This design was run with modified .lib files in place of the original ASAP7 PDK's. Gate delays, capacitances and power were changed (see the excerpt below), so these are not the results of the original ASAP7. The PDK's .lef, .gds and wire RC files are unchanged.

[src/rtl/pe_row_sched.sv]
// Per-kernel sequencer for the 32-lane PE row: weight fetch, window streaming, pipeline drain, tagged results.
// Optional ReLU on the result path is enabled by defining PE_ROW_SCHED_RELU_EN.
module pe_row_sched #(
  parameter int N_OCH    = 16,
  parameter int N_POS    = 64,
  parameter int PIPE_LAT = 3
) (
  input  logic                       clk,
  input  logic                       rst_n,
  input  logic                       start,
  output logic                       busy,
  output logic                       done,
  output logic                       wgt_rd_en,
  output logic [$clog2(N_OCH)-1:0]   wgt_addr,
  output logic                       new_weight_val,
  input  logic                       dat_valid,
  output logic                       slide_en,
  input  logic signed [8:0]          row_result,
  output logic signed [8:0]          res_out,
  output logic                       res_val,
  output logic [$clog2(N_OCH)-1:0]   res_och,
  output logic [$clog2(N_POS)-1:0]   res_pos
);
  localparam int OCH_W = $clog2(N_OCH);
  localparam int POS_W = $clog2(N_POS);
  localparam int CNT_W = $clog2(PIPE_LAT + 1);

  typedef enum logic [2:0] {IDLE, LOAD_REQ, LOAD_WR, STREAM, DRAIN, DONE} state_t;

  state_t             state, state_nx;
  logic [OCH_W-1:0]   och;
  logic [POS_W-1:0]   pos;
  logic [CNT_W-1:0]   dcnt;
  logic               last_pos, last_och, drain_end;
  logic signed [8:0]  res_d;

  logic               tag_v   [PIPE_LAT];
  logic [OCH_W-1:0]   tag_och [PIPE_LAT];
  logic [POS_W-1:0]   tag_pos [PIPE_LAT];

  assign last_pos  = (pos == POS_W'(N_POS - 1));
  assign last_och  = (och == OCH_W'(N_OCH - 1));
  assign drain_end = (dcnt == CNT_W'(PIPE_LAT - 1));
  assign wgt_addr  = och;

  always_comb begin
    state_nx       = state;
    busy           = (state != IDLE);
    wgt_rd_en      = 1'b0;
    new_weight_val = 1'b0;
    slide_en       = 1'b0;
    done           = 1'b0;
    case (state)
      IDLE:     if (start) state_nx = LOAD_REQ;
      LOAD_REQ: begin
        wgt_rd_en = 1'b1;
        state_nx  = LOAD_WR;
      end
      LOAD_WR: begin
        new_weight_val = 1'b1;
        state_nx       = STREAM;
      end
      STREAM: begin
        slide_en = dat_valid;
        if (dat_valid && last_pos) state_nx = DRAIN;
      end
      DRAIN:    if (drain_end) state_nx = last_och ? DONE : LOAD_REQ;
      DONE: begin
        done     = 1'b1;
        state_nx = IDLE;
      end
      default:  state_nx = IDLE;
    endcase
  end

  always_ff @(posedge clk or negedge rst_n) begin
    if (!rst_n) state <= IDLE;
    else        state <= state_nx;
  end

  always_ff @(posedge clk or negedge rst_n) begin
    if (!rst_n) begin
      och  <= '0;
      pos  <= '0;
      dcnt <= '0;
    end else begin
      case (state)
        IDLE: if (start) begin
          och  <= '0;
          pos  <= '0;
          dcnt <= '0;
        end
        STREAM: if (slide_en) pos <= last_pos ? '0 : pos + 1'b1;
        DRAIN: begin
          if (drain_end) begin
            dcnt <= '0;
            if (!last_och) och <= och + 1'b1;
          end else begin
            dcnt <= dcnt + 1'b1;
          end
        end
        default: ;
      endcase
    end
  end

  // Tags shift every cycle; non-slide cycles insert bubbles so the row pipeline and tags stay aligned.
  always_ff @(posedge clk or negedge rst_n) begin
    if (!rst_n) begin
      for (int unsigned i = 0; i < PIPE_LAT; i++) begin
        tag_v[i]   <= 1'b0;
        tag_och[i] <= '0;
        tag_pos[i] <= '0;
      end
    end else begin
      tag_v[0]   <= slide_en;
      tag_och[0] <= och;
      tag_pos[0] <= pos;
      for (int unsigned i = 1; i < PIPE_LAT; i++) begin
        tag_v[i]   <= tag_v[i-1];
        tag_och[i] <= tag_och[i-1];
        tag_pos[i] <= tag_pos[i-1];
      end
    end
  end

`ifdef PE_ROW_SCHED_RELU_EN
  assign res_d = row_result[8] ? '0 : row_result;
`else
  assign res_d = row_result;
`endif

  always_ff @(posedge clk or negedge rst_n) begin
    if (!rst_n) begin
      res_out <= '0;
      res_val <= 1'b0;
      res_och <= '0;
      res_pos <= '0;
    end else begin
      res_val <= tag_v[PIPE_LAT-1];
      if (tag_v[PIPE_LAT-1]) begin
        res_out <= res_d;
        res_och <= tag_och[PIPE_LAT-1];
        res_pos <= tag_pos[PIPE_LAT-1];
      end
    end
  end

endmodule

[config.mk]
export PLATFORM = asap7
export DESIGN_NAME = pe_row_sched
export DESIGN_NICKNAME = d
export VERILOG_FILES = /design/src/rtl/pe_row_sched.sv
export SDC_FILE = /design/constraint.sdc
export NUM_CORES = 1
export LEC_CHECK = 0
export BC_NLDM_LIB_FILES = /design/modified/asap7sc7p5t_AO_RVT_FF_nldm_211120.lib /design/modified/asap7sc7p5t_INVBUF_RVT_FF_nldm_220122.lib /design/modified/asap7sc7p5t_OA_RVT_FF_nldm_211120.lib /design/modified/asap7sc7p5t_SIMPLE_RVT_FF_nldm_211120.lib /design/modified/asap7sc7p5t_SEQ_RVT_FF_nldm_220123.lib
export BUFFER_PORTS_ARGS = -buffer_cell BUFx2_ASAP7_75t_R
export CAP_MARGIN = 20
export CORE_MARGIN = 0.5
export CORE_UTILIZATION = 37
export CORNER = BC
export DETAILED_ROUTE_END_ITERATION = 7
export GPL_TIMING_DRIVEN = 1
export SETUP_SLACK_MARGIN = 15.0
export SLEW_MARGIN = 20
export SYNTH_ARGS = -nofsm -noshare
export SYNTH_HDL_FRONTEND = slang
export SYNTH_SLANG_ARGS = --single-unit
[constraint.sdc]
# times in ps, capacitances in fF
create_clock -name clk -period 160 [get_ports clk]
set_clock_uncertainty 10 [all_clocks]
set_input_delay 32 -clock clk [delete_from_list [all_inputs] [get_ports clk]]
set_output_delay 32 -clock clk [all_outputs]
set_load 2 [all_outputs]
[asap7_excerpts/config.mk]
# From asap7/config.mk (excerpt)
# A value set with ?= is a default, which the design's own settings replace.
export DONT_USE_CELLS          = *x1p*_ASAP7* *xp*_ASAP7*
export DONT_USE_CELLS          += SDF* ICG*
export MIN_ROUTING_LAYER       ?= M2
export MIN_CLK_ROUTING_LAYER   ?= M4
export MAX_ROUTING_LAYER       ?= M7
[asap7_excerpts/tech.lef]
# From asap7/lef/asap7_tech_1x_201209.lef (excerpt)
LAYER M2
  TYPE ROUTING ;
  DIRECTION HORIZONTAL ;
  WIDTH 0.018 ;
  PITCH 0.045 0.036 ;
END M2
LAYER M3
  TYPE ROUTING ;
  DIRECTION VERTICAL ;
  PITCH 0.036 ;
  WIDTH 0.018 ;
END M3
LAYER M4
  TYPE ROUTING ;
  DIRECTION HORIZONTAL ;
  PITCH 0.048 ;
  WIDTH 0.024 ;
END M4
LAYER M5
  TYPE ROUTING ;
  DIRECTION VERTICAL ;
  PITCH 0.048 ;
  WIDTH 0.024 ;
END M5
LAYER M6
  TYPE ROUTING ;
  DIRECTION HORIZONTAL ;
  PITCH 0.064 ;
  WIDTH 0.032 ;
END M6
LAYER M7
  TYPE ROUTING ;
  DIRECTION VERTICAL ;
  PITCH 0.064 ;
  WIDTH 0.032 ;
  TYPE ROUTING ;
  DIRECTION VERTICAL ;
END M7
# From asap7/lef/asap7sc7p5t_28_R_1x_220121a.lef (excerpt)
SITE asap7sc7p5t
  CLASS CORE ;
  SIZE 0.054 BY 0.270 ;
END asap7sc7p5t
[asap7_excerpts/setRC.tcl]
# From asap7/setRC.tcl (excerpt)
# kohm/um and fF/um, for estimates until the routed wires are extracted.
set_layer_rc -layer M2 -resistance 4.62311E-02 -capacitance 1.84542E-01
set_layer_rc -layer M3 -resistance 3.63251E-02 -capacitance 1.53955E-01
set_layer_rc -layer M4 -resistance 2.03083E-02 -capacitance 1.89434E-01
set_layer_rc -layer M5 -resistance 1.93005E-02 -capacitance 1.71593E-01
set_layer_rc -layer M6 -resistance 1.18619E-02 -capacitance 1.76146E-01
set_layer_rc -layer M7 -resistance 1.25311E-02 -capacitance 1.47030E-01
set_wire_rc -signal -resistance 3.23151E-02 -capacitance 1.73323E-01
set_wire_rc -clock -resistance 5.13971E-02 -capacitance 1.44549E-01
[asap7_excerpts/modified/cells.lib]
/* modified .lib (not the original values) */
/* Excerpt of the modified library that the flow read. It holds, for a selection of cell families,
   the type with the most total area after synthesis. Some cells of the worst setup path after
   synthesis are included. Delay tables are given for some arcs of that path, cut to the rows and
   columns near its slews and loads. The other tables are samples, cut to their first index points.
   Units and nominal conditions, the same in each file, are given once. Everything else is left out.
   */
/* /design/modified/asap7sc7p5t_AO_RVT_FF_nldm_211120.lib (modified) */
library (asap7sc7p5t_AO_RVT_FF_nldm_211120) {
  delay_model : table_lookup;
  capacitive_load_unit (1,ff);
  leakage_power_unit : "1pW";
  time_unit : "1ps";
  voltage_unit : "1V";
  nom_voltage : 0.77;
  lu_table_template (delay_template_7x7_x1) {
    variable_1 : input_net_transition;
    variable_2 : total_output_net_capacitance;
  }
  cell (AO21x1_ASAP7_75t_R) {
    area : 0.08748;
    leakage_power () {
      value : 123.843;
    }
    pin (Y) {
      direction : output;
      function : "(A1 * A2) + (B)";
      timing () {
        related_pin : "A1";
        timing_sense : positive_unate;
        timing_type : combinational;
        cell_rise (delay_template_7x7_x1) {
          index_1 ("5, 10");
          index_2 ("0.72, 1.44");
          values ( \
            "9.96746, 11.8062", \
            "10.6772, 12.519" \
          );
        }
      }
    }
    pin (A1) {
      direction : input;
      capacitance : 0.471206;
      rise_capacitance : 0.471206;
      fall_capacitance : 0.464814;
    }
    pin (A2) {
      direction : input;
      capacitance : 0.481971;
      rise_capacitance : 0.481971;
      fall_capacitance : 0.481841;
    }
    pin (B) {
      direction : input;
      capacitance : 0.482192;
      rise_capacitance : 0.476382;
      fall_capacitance : 0.482192;
    }
  }
}
/* /design/modified/asap7sc7p5t_INVBUF_RVT_FF_nldm_220122.lib (modified) */
library (asap7sc7p5t_INVBUF_RVT_FF_nldm_211120) {
  lu_table_template (delay_template_7x7_x1) {
    variable_1 : input_net_transition;
    variable_2 : total_output_net_capacitance;
  }
  power_lut_template (power_template_7x7_x1) {
    variable_1 : input_transition_time;
    variable_2 : total_output_net_capacitance;
  }
  cell (BUFx6f_ASAP7_75t_R) {
    area : 0.1458;
    leakage_power () {
      value : 396.614;
    }
    pin (Y) {
      direction : output;
      function : "A";
      timing () {
        related_pin : "A";
        timing_sense : positive_unate;
        timing_type : combinational;
        cell_rise (delay_template_7x7_x1) {
          index_1 ("10, 20");
          index_2 ("2.88, 5.76, 11.52");
          values ( \
            "9.5664, 10.834, 13.018", \
            "11.4678, 12.7501, 14.9435" \
          );
        }
        cell_fall (delay_template_7x7_x1) {
          index_1 ("5, 10");
          index_2 ("5.76, 11.52");
          values ( \
            "9.96975, 12.0253", \
            "11.2381, 13.3087" \
          );
        }
      }
    }
    pin (A) {
      direction : input;
      capacitance : 1.03986;
      rise_capacitance : 1.03986;
      fall_capacitance : 1.0371;
    }
  }
  cell (INVx1_ASAP7_75t_R) {
    area : 0.04374;
    leakage_power () {
      value : 56.0999;
    }
    pin (Y) {
      direction : output;
      function : "!A";
      internal_power () {
        related_pin : "A";
        rise_power (power_template_7x7_x1) {
          index_1 ("5, 10, 20");
          index_2 ("0.72, 1.44");
          values ( \
            "0.165481, 0.17043", \
            "0.15933, 0.162308", \
            "0.161478, 0.162642" \
          );
        }
      }
    }
    pin (A) {
      direction : input;
      capacitance : 0.683716;
      rise_capacitance : 0.683678;
      fall_capacitance : 0.683716;
    }
  }
  cell (INVx2_ASAP7_75t_R) {
    area : 0.05832;
    pin (Y) {
      direction : output;
      function : "!A";
      timing () {
        related_pin : "A";
        timing_sense : negative_unate;
        timing_type : combinational;
        cell_rise (delay_template_7x7_x1) {
          index_1 ("5, 10");
          index_2 ("1.44, 2.88, 5.76");
          values ( \
            "3.66837, 5.12634, 8.0277", \
            "4.70809, 6.39695, 9.2478" \
          );
        }
      }
    }
    pin (A) {
      direction : input;
      capacitance : 1.32045;
      rise_capacitance : 1.31949;
      fall_capacitance : 1.32045;
    }
  }
  cell (INVx3_ASAP7_75t_R) {
    area : 0.0729;
    pin (Y) {
      direction : output;
      function : "!A";
      timing () {
        related_pin : "A";
        timing_sense : negative_unate;
        timing_type : combinational;
        cell_fall (delay_template_7x7_x1) {
          index_1 ("5, 10");
          index_2 ("1.44, 2.88, 5.76");
          values ( \
            "2.95946, 3.86803, 5.5597", \
            "3.66239, 4.85516, 6.7492" \
          );
        }
      }
    }
    pin (A) {
      direction : input;
      capacitance : 1.95945;
      rise_capacitance : 1.95867;
      fall_capacitance : 1.95945;
    }
  }
}
/* /design/modified/asap7sc7p5t_OA_RVT_FF_nldm_211120.lib (modified) */
library (asap7sc7p5t_OA_RVT_FF_nldm_211120) {
  lu_table_template (delay_template_7x7_x1) {
    variable_1 : input_net_transition;
    variable_2 : total_output_net_capacitance;
  }
  power_lut_template (power_template_7x7_x1) {
    variable_1 : input_transition_time;
    variable_2 : total_output_net_capacitance;
  }
  cell (OA21x2_ASAP7_75t_R) {
    area : 0.10206;
    leakage_power () {
      value : 294.799;
    }
    pin (Y) {
      direction : output;
      function : "(A1 * B) + (A2 * B)";
      timing () {
        related_pin : "A1";
        timing_sense : positive_unate;
        timing_type : combinational;
        cell_rise (delay_template_7x7_x1) {
          index_1 ("5, 10, 20");
          index_2 ("1.44, 2.88, 5.76");
          values ( \
            "10.4149, 12.1, 14.9864", \
            "11.388, 13.0735, 15.9577", \
            "13.2539, 14.922, 17.8003" \
          );
        }
      }
      internal_power () {
        related_pin : "B";
        when : "(!A1 * A2)";
        rise_power (power_template_7x7_x1) {
          index_1 ("5, 10, 20");
          index_2 ("1.44, 2.88");
          values ( \
            "0.35376, 0.370131", \
            "0.344147, 0.359432", \
            "0.336398, 0.347336" \
          );
        }
      }
    }
    pin (A1) {
      direction : input;
      capacitance : 0.711111;
      rise_capacitance : 0.701638;
      fall_capacitance : 0.711111;
    }
    pin (A2) {
      direction : input;
      capacitance : 0.745763;
      rise_capacitance : 0.745763;
      fall_capacitance : 0.745684;
    }
    pin (B) {
      direction : input;
      capacitance : 0.731769;
      rise_capacitance : 0.731769;
      fall_capacitance : 0.72364;
    }
  }
}
/* /design/modified/asap7sc7p5t_SIMPLE_RVT_FF_nldm_211120.lib (modified) */
library (asap7sc7p5t_SIMPLE_RVT_FF_nldm_250407) {
  lu_table_template (delay_template_7x7) {
    variable_1 : input_net_transition;
    variable_2 : total_output_net_capacitance;
  }
  cell (AND2x2_ASAP7_75t_R) {
    area : 0.08748;
    cell_leakage_power : 182.779;
    leakage_power () {
      value : 182.779;
    }
    pin (Y) {
      direction : output;
      function : "(A * B)";
      timing () {
        related_pin : "A";
        timing_sense : positive_unate;
        timing_type : combinational;
        cell_rise (delay_template_7x7) {
          index_1 ("5, 10, 20");
          index_2 ("1.44, 2.88");
          values ( \
            "11.4346, 13.3926", \
            "12.1979, 14.154", \
            "13.56, 15.5264" \
          );
        }
      }
    }
    pin (A) {
      direction : input;
      capacitance : 0.508974;
      rise_capacitance : 0.508974;
      fall_capacitance : 0.498812;
    }
    pin (B) {
      direction : input;
      capacitance : 0.51931;
      rise_capacitance : 0.518525;
      fall_capacitance : 0.51931;
    }
  }
  cell (NAND2x1_ASAP7_75t_R) {
    area : 0.08748;
    cell_leakage_power : 100.771;
    leakage_power () {
      value : 100.771;
    }
    pin (Y) {
      direction : output;
      function : "(!A) + (!B)";
      timing () {
        related_pin : "A";
        timing_sense : negative_unate;
        timing_type : combinational;
        cell_rise (delay_template_7x7) {
          index_1 ("5, 10, 20");
          index_2 ("0.72, 1.44, 2.88");
          values ( \
            "4.49787, 5.65918, 7.91659", \
            "5.44851, 6.61676, 8.88954", \
            "7.13069, 8.52072, 10.8831" \
          );
        }
      }
    }
    pin (A) {
      direction : input;
      capacitance : 1.08977;
      rise_capacitance : 1.08977;
      fall_capacitance : 1.05576;
    }
    pin (B) {
      direction : input;
      capacitance : 1.09136;
      rise_capacitance : 1.08973;
      fall_capacitance : 1.09136;
    }
  }
  cell (NOR2x1_ASAP7_75t_R) {
    area : 0.08748;
    cell_leakage_power : 55.0475;
    leakage_power () {
      value : 55.0475;
    }
    pin (Y) {
      direction : output;
      function : "(!A * !B)";
      timing () {
        related_pin : "A";
        timing_sense : negative_unate;
        timing_type : combinational;
        cell_rise (delay_template_7x7) {
          index_1 ("5, 10");
          index_2 ("0.72, 1.44, 2.88");
          values ( \
            "4.32459, 5.52863, 7.88357", \
            "5.10138, 6.34385, 8.71057" \
          );
        }
      }
    }
    pin (A) {
      direction : input;
      capacitance : 0.926024;
      rise_capacitance : 0.894838;
      fall_capacitance : 0.926024;
    }
    pin (B) {
      direction : input;
      capacitance : 0.938561;
      rise_capacitance : 0.938561;
      fall_capacitance : 0.936895;
    }
  }
  cell (OR4x1_ASAP7_75t_R) {
    area : 0.10206;
    cell_leakage_power : 96.289;
    leakage_power () {
      value : 96.289;
    }
    pin (Y) {
      direction : output;
      function : "(A) + (B) + (C) + (D)";
      timing () {
        related_pin : "A";
        timing_sense : positive_unate;
        timing_type : combinational;
        cell_fall (delay_template_7x7) {
          index_1 ("5, 10");
          index_2 ("0.72, 1.44, 2.88");
          values ( \
            "12.5859, 14.2533, 16.9847", \
            "13.1945, 14.8642, 17.5894" \
          );
        }
      }
    }
    pin (A) {
      direction : input;
      capacitance : 0.532113;
      rise_capacitance : 0.532113;
      fall_capacitance : 0.530858;
    }
    pin (B) {
      direction : input;
      capacitance : 0.497052;
      rise_capacitance : 0.487737;
      fall_capacitance : 0.497052;
    }
    pin (C) {
      direction : input;
      capacitance : 0.495991;
      rise_capacitance : 0.485729;
      fall_capacitance : 0.495991;
    }
    pin (D) {
      direction : input;
      capacitance : 0.510659;
      rise_capacitance : 0.499503;
      fall_capacitance : 0.510659;
    }
  }
  cell (TIEHIx1_ASAP7_75t_R) {
    area : 0.04374;
    cell_leakage_power : 1.1243;
    leakage_power () {
      value : 1.1243;
    }
    pin (H) {
      direction : output;
      function : "1";
    }
  }
}
/* /design/modified/asap7sc7p5t_SEQ_RVT_FF_nldm_220123.lib (modified) */
library (asap7sc7p5t_SEQ_RVT_FF_nldm_220123) {
  lu_table_template (delay_template_7x7) {
    variable_1 : input_net_transition;
    variable_2 : total_output_net_capacitance;
  }
  power_lut_template (passive_power_template_7x1) {
    variable_1 : input_transition_time;
  }
  cell (DFFASRHQNx1_ASAP7_75t_R) {
    area : 0.37908;
    leakage_power () {
      value : 272.66;
    }
    pin (QN) {
      direction : output;
      function : "IQN";
      timing () {
        related_pin : "CLK";
        timing_sense : non_unate;
        timing_type : rising_edge;
        cell_rise (delay_template_7x7) {
          index_1 ("5, 10");
          index_2 ("0.72, 1.44");
          values ( \
            "24.0135, 26.3093", \
            "24.9984, 27.3007" \
          );
        }
      }
    }
    pin (CLK) {
      direction : input;
      capacitance : 0.488057;
      rise_capacitance : 0.488057;
      fall_capacitance : 0.487869;
      internal_power () {
        when : "(!D * !RESETN * !SETN * !QN)";
        rise_power (passive_power_template_7x1) {
          index_1 ("5, 10, 20");
          values ( \
            "0.52182, 0.51427, 0.506956" \
          );
        }
      }
    }
    pin (D) {
      direction : input;
      capacitance : 0.604726;
      rise_capacitance : 0.604726;
      fall_capacitance : 0.601896;
    }
    pin (RESETN) {
      direction : input;
      capacitance : 0.778822;
      rise_capacitance : 0.778822;
      fall_capacitance : 0.776294;
    }
    pin (SETN) {
      direction : input;
      capacitance : 1.12953;
      rise_capacitance : 1.12725;
      fall_capacitance : 1.12953;
    }
    ff (IQN,IQNN) {
      clear : "!SETN";
      clocked_on : "CLK";
      next_state : "!D";
      preset : "!RESETN";
    }
  }
}
Results with the modified .lib:
==> Cells and area after synthesis, for the excerpt's cell types <==
{ "synth_cell_usage": {"columns": ["cell_type", "n", "area_um2"], "rows": [
  ["DFFASRHQNx1", 68, 25.777],
  ["INVx1", 58, 2.537],
  ["OA21x2", 15, 1.531],
  ["NAND2x1", 17, 1.487],
  ["AO21x1", 13, 1.137],
  ["AND2x2", 11, 0.962],
  ["BUFx6f", 5, 0.729],
  ["OR4x1", 7, 0.714],
  ["NOR2x1", 4, 0.350],
  ["INVx3", 1, 0.073],
  ["INVx2", 1, 0.058],
  ["TIEHIx1", 1, 0.044],
  ["types not in the excerpt (18)", 44, 4.651],
  ["all cells", 245, 40.051]
]} }

==> Slew, load and delay along the worst setup path after synthesis <==
OpenSTA, ideal clock, no wires.
{ "synth_launch": {"path_type": "register -> output", "launch_clk_at_ps": 0.0} }
{ "synth_path_arcs": {"columns": ["cell_type", "pins", "edge_in_out", "in_slew_ps", "load_fF", "arc_delay_ps"], "rows": [
  ["DFFASRHQNx1", "CLK->QN", "rise->rise", 0.0, 1.04, 24.0],
  ["BUFx6f", "A->Y", "rise->rise", 10.2, 5.09, 10.6],
  ["INVx3", "A->Y", "rise->fall", 6.4, 3.01, 4.2],
  ["OR4x1", "A->Y", "fall->fall", 5.1, 1.04, 13.3],
  ["BUFx6f", "A->Y", "fall->fall", 6.7, 7.83, 11.1],
  ["INVx2", "A->Y", "fall->rise", 7.5, 3.09, 6.0]
]} }
{ "synth_capture": {"arrival_time_ps": 69.3, "t_required_ps": 118.0, "slack_ps": 48.7} }

Results with the modified .lib:
==> reports/metrics.cfg <==
[status]
outcome = finished, final reports clean

[logic_synthesis]
synth-seq-cells = 68
yosysWarnings = 1
syn_inst = 245
yosys.cell_types.count = 30
ys_seq_area_share_pct = 64.4
avgSynthCellArea_sq_um = 0.163
syn_area_sq_um = 40.1

[drt]
post-route-drc-count = 0
drt_wl_total_um = 551
drt_iter0_drc = 94
wire_per_inst_um = 1.20
dr.pass1.iters = 3
vias_per_cell = 5.26
ant_nets = 0
vias = 2409

[worst_setup_path]
worstPathCellList = BUFx3 > AND3x1 > BUFx3
crit_fanout = 3
worstSetupPathType = flip-flop to output pin
cp-end-kind = output pin
critPathRequiredTime_ps = 118
cp.arrival_ps = 104
cp_common_cell = BUFx3
critPathMaxStageDelay_ps = 34
cp_slowest_cell = DFFASRHQNx1
start_kind = flip-flop

[job]
drv_cap = 0

[die]
dieArea_sq_um = 130
die_x_um = 11.4
start_util_pct = 37.8
num_rows = 38
core_area_sq_um = 106
dieHeight_um = 11.4
ios = 42

[sta]
relSlewSlack_pct = 58.8
finalSetupTns_ps = 0
finalHoldViolCount = 0
fin_crit_sh_pct = 91.0
setup_viol = 0
fmaxAchievable_mhz = 6870
rsz0062_at_grt = true
fin_crit_ps = 146
drv_slew = 0
tightestPinTransition_ps = 132

[cts]
cts_sinks = 68
cts_inserted_buffers = 9
cts-root-buf = BUFx2
htree_levels = 3
max-clock-path-buffers = 2
tritoncts = built
insertion_delay_ps = 32
clk_pin_slew_ps = 19

[global_routing]
grt_usage_pct = 5.60
grt_remaining_overflow = 0
grt_pass1_vias = 2305
grt_pass1_wl_um = 975
grt_max_degree = 69

[power_and_ir_drop]
power_density_nw_per_um2 = 60200
p_sw_share_pct = 25.0
seqPwrFrac_pct = 51.5
clkPwrFrac_pct = 13.0
p_int_w = 0.00229
switchingPower_w = 0.000763
worst_ir_drop_vdd_mv = 20.3
p_leak_nw = 35.3
p_comb_share_pct = 35.5

[placement]
place_hpwl_um = 376
port_buffers = 41
place_congestion = 0.490
place_inst = 421

[final_layout]
final_nets = 390
final_core_util_pct = 47.9
antenna_cells = 0
fin_cells = 458
syn_to_final_growth_pct = 26.5
final_cell_mix = DFFASRHQNx1, TIEHIx1, INVx1
drive_above_1_share_pct = 33.0
nFillCells = 565

[hold_path]
hold_class = input pin to asynchronous set/reset pin

## cells by family (layout without fill, tap and decap cells)
group,after synthesis,count (layout),share of synthesized area (%)
AO/OA/AOI/OAI,45,45,12.0
buffers and inverters,72,142,9.83
other,1,68,0.109
AND/OR/NAND/NOR,59,59,13.7
flip-flops,68,68,64.4
## power groups by stage
stage	Combinational (W)	Clock, W	Sequential, W
after floorplan	0.000855	0	0.00155
after detailed placement	0.000971	0	0.00161
after global placement	0.000966	0	0.00160
final	0.00108	0.000397	0.00157
after CTS	0.00106	0.000408	0.00157
after global routing	0.00113	0.000425	0.00158
## state kept, by name, indices dropped and copies added, names as in the netlist
signal,count
tag_v,3
wgt_addr,4
res_och,4
res_out,9
tag_pos,18
res_pos,6
res_val,1
state,3
pos,6
tag_och,12
dcnt,2
## through the flow
stage / setup slack [ps] / hold WS, ps / power (W) / area (sq um)
final: 14.4 / 3.11 / 0.00305 / 50.7
after floorplan: 48.7 / 9.83 / 0.00240 / 43.0
after global routing: 8.94 / 0.365 / 0.00314 / 50.7
after detailed placement: 36.6 / 9.99 / 0.00258 / 47.4
after global placement: 37.7 / 9.87 / 0.00257 / 47.4
after CTS: 13.2 / 0.0124 / 0.00304 / 50.2
## synthesized netlist by cell type
cell,n,share of area (%)
DFFASRHQNx1,68,64
INVx1,58,6.3
NAND2x1,17,3.7
OA21x2,15,3.8
AO21x1,13,2.8
AND2x2,11,2.4
AND3x1,8,1.7
OAI21x1,7,2.0
OR4x1,7,1.8
BUFx2,5,0.91
BUFx6f,5,1.8
NOR2x1,4,0.87
OA211x2,3,0.87
OR3x1,3,0.66
AO21x2,2,0.51
AO22x1,2,0.66
BUFx3,2,0.44
OR2x2,2,0.44
OR3x2,2,0.51
AND2x4,1,0.36
AND4x1,1,0.25
AND4x2,1,0.29
AO31x2,1,0.58
AOI21x1,1,0.29
INVx2,1,0.15
INVx3,1,0.18
OA222x2,1,0.44
OR2x4,1,0.29
OR3x4,1,0.33
TIEHIx1,1,0.11
## worst paths after layout
kind	cells after the start	from	slack, ps	to
worst max-delay path	3	state[2]	14	wgt_rd_en
worst min-delay path	3	rst_n	3	res_och[3]
worst max register to register	6	state[1]	38	pos[3]
worst min register to register	1	tag_och[8]	7	tag_och[4]
max in group asynchronous	3	rst_n	90	tag_pos[0]
min in group clk	1	tag_och[8]	7	tag_och[4]
## worst max-delay path: cells and delay by family, from the launching register on
family | cells | cell delay [ps]
buffers and inverters | 2 | 23
DFF | 1 | 34
and+or+nand+nor | 1 | 14
## area by class of cell
type | instances | area [sq um] | area share [%]
repair buffers | 66 | 5.34 | 10.5
tie cells | 68 | 2.97 | 5.87
flip-flops and latches | 68 | 25.8 | 50.9
clock inverters | 6 | 0.467 | 0.921
well taps | 76 | 2.22 | 4.38
clock buffers | 10 | 0.802 | 1.58
multi-input cells | 104 | 10.4 | 20.6
inverters | 60 | 2.67 | 5.27
## what timing repair did
action,CTS,global route
hold endpoints to repair,8,3
endpoints found under the setup margin,5,5
setup buffers,8,3
pin swaps,2,3
gates resized for setup,8,1
hold buffers,8,2
## routing by layer
layer | part of all wire, % | global-route usage (%) | up-vias | wire [um]
M3 | 52 | 11.2 | 107 | 286
M2 | 36 | 12.2 | 1323 | 198
M6 | 0 | 0 | 0 | 0
M5 | 3.8 | 2.33 | 0 | 21
M1 | - | - | 947 | -
M4 | 8.0 | 1.90 | 32 | 44
M7 | 0 | 0 | - | 0
Note: power is estimated with default switching activity, not from simulation.
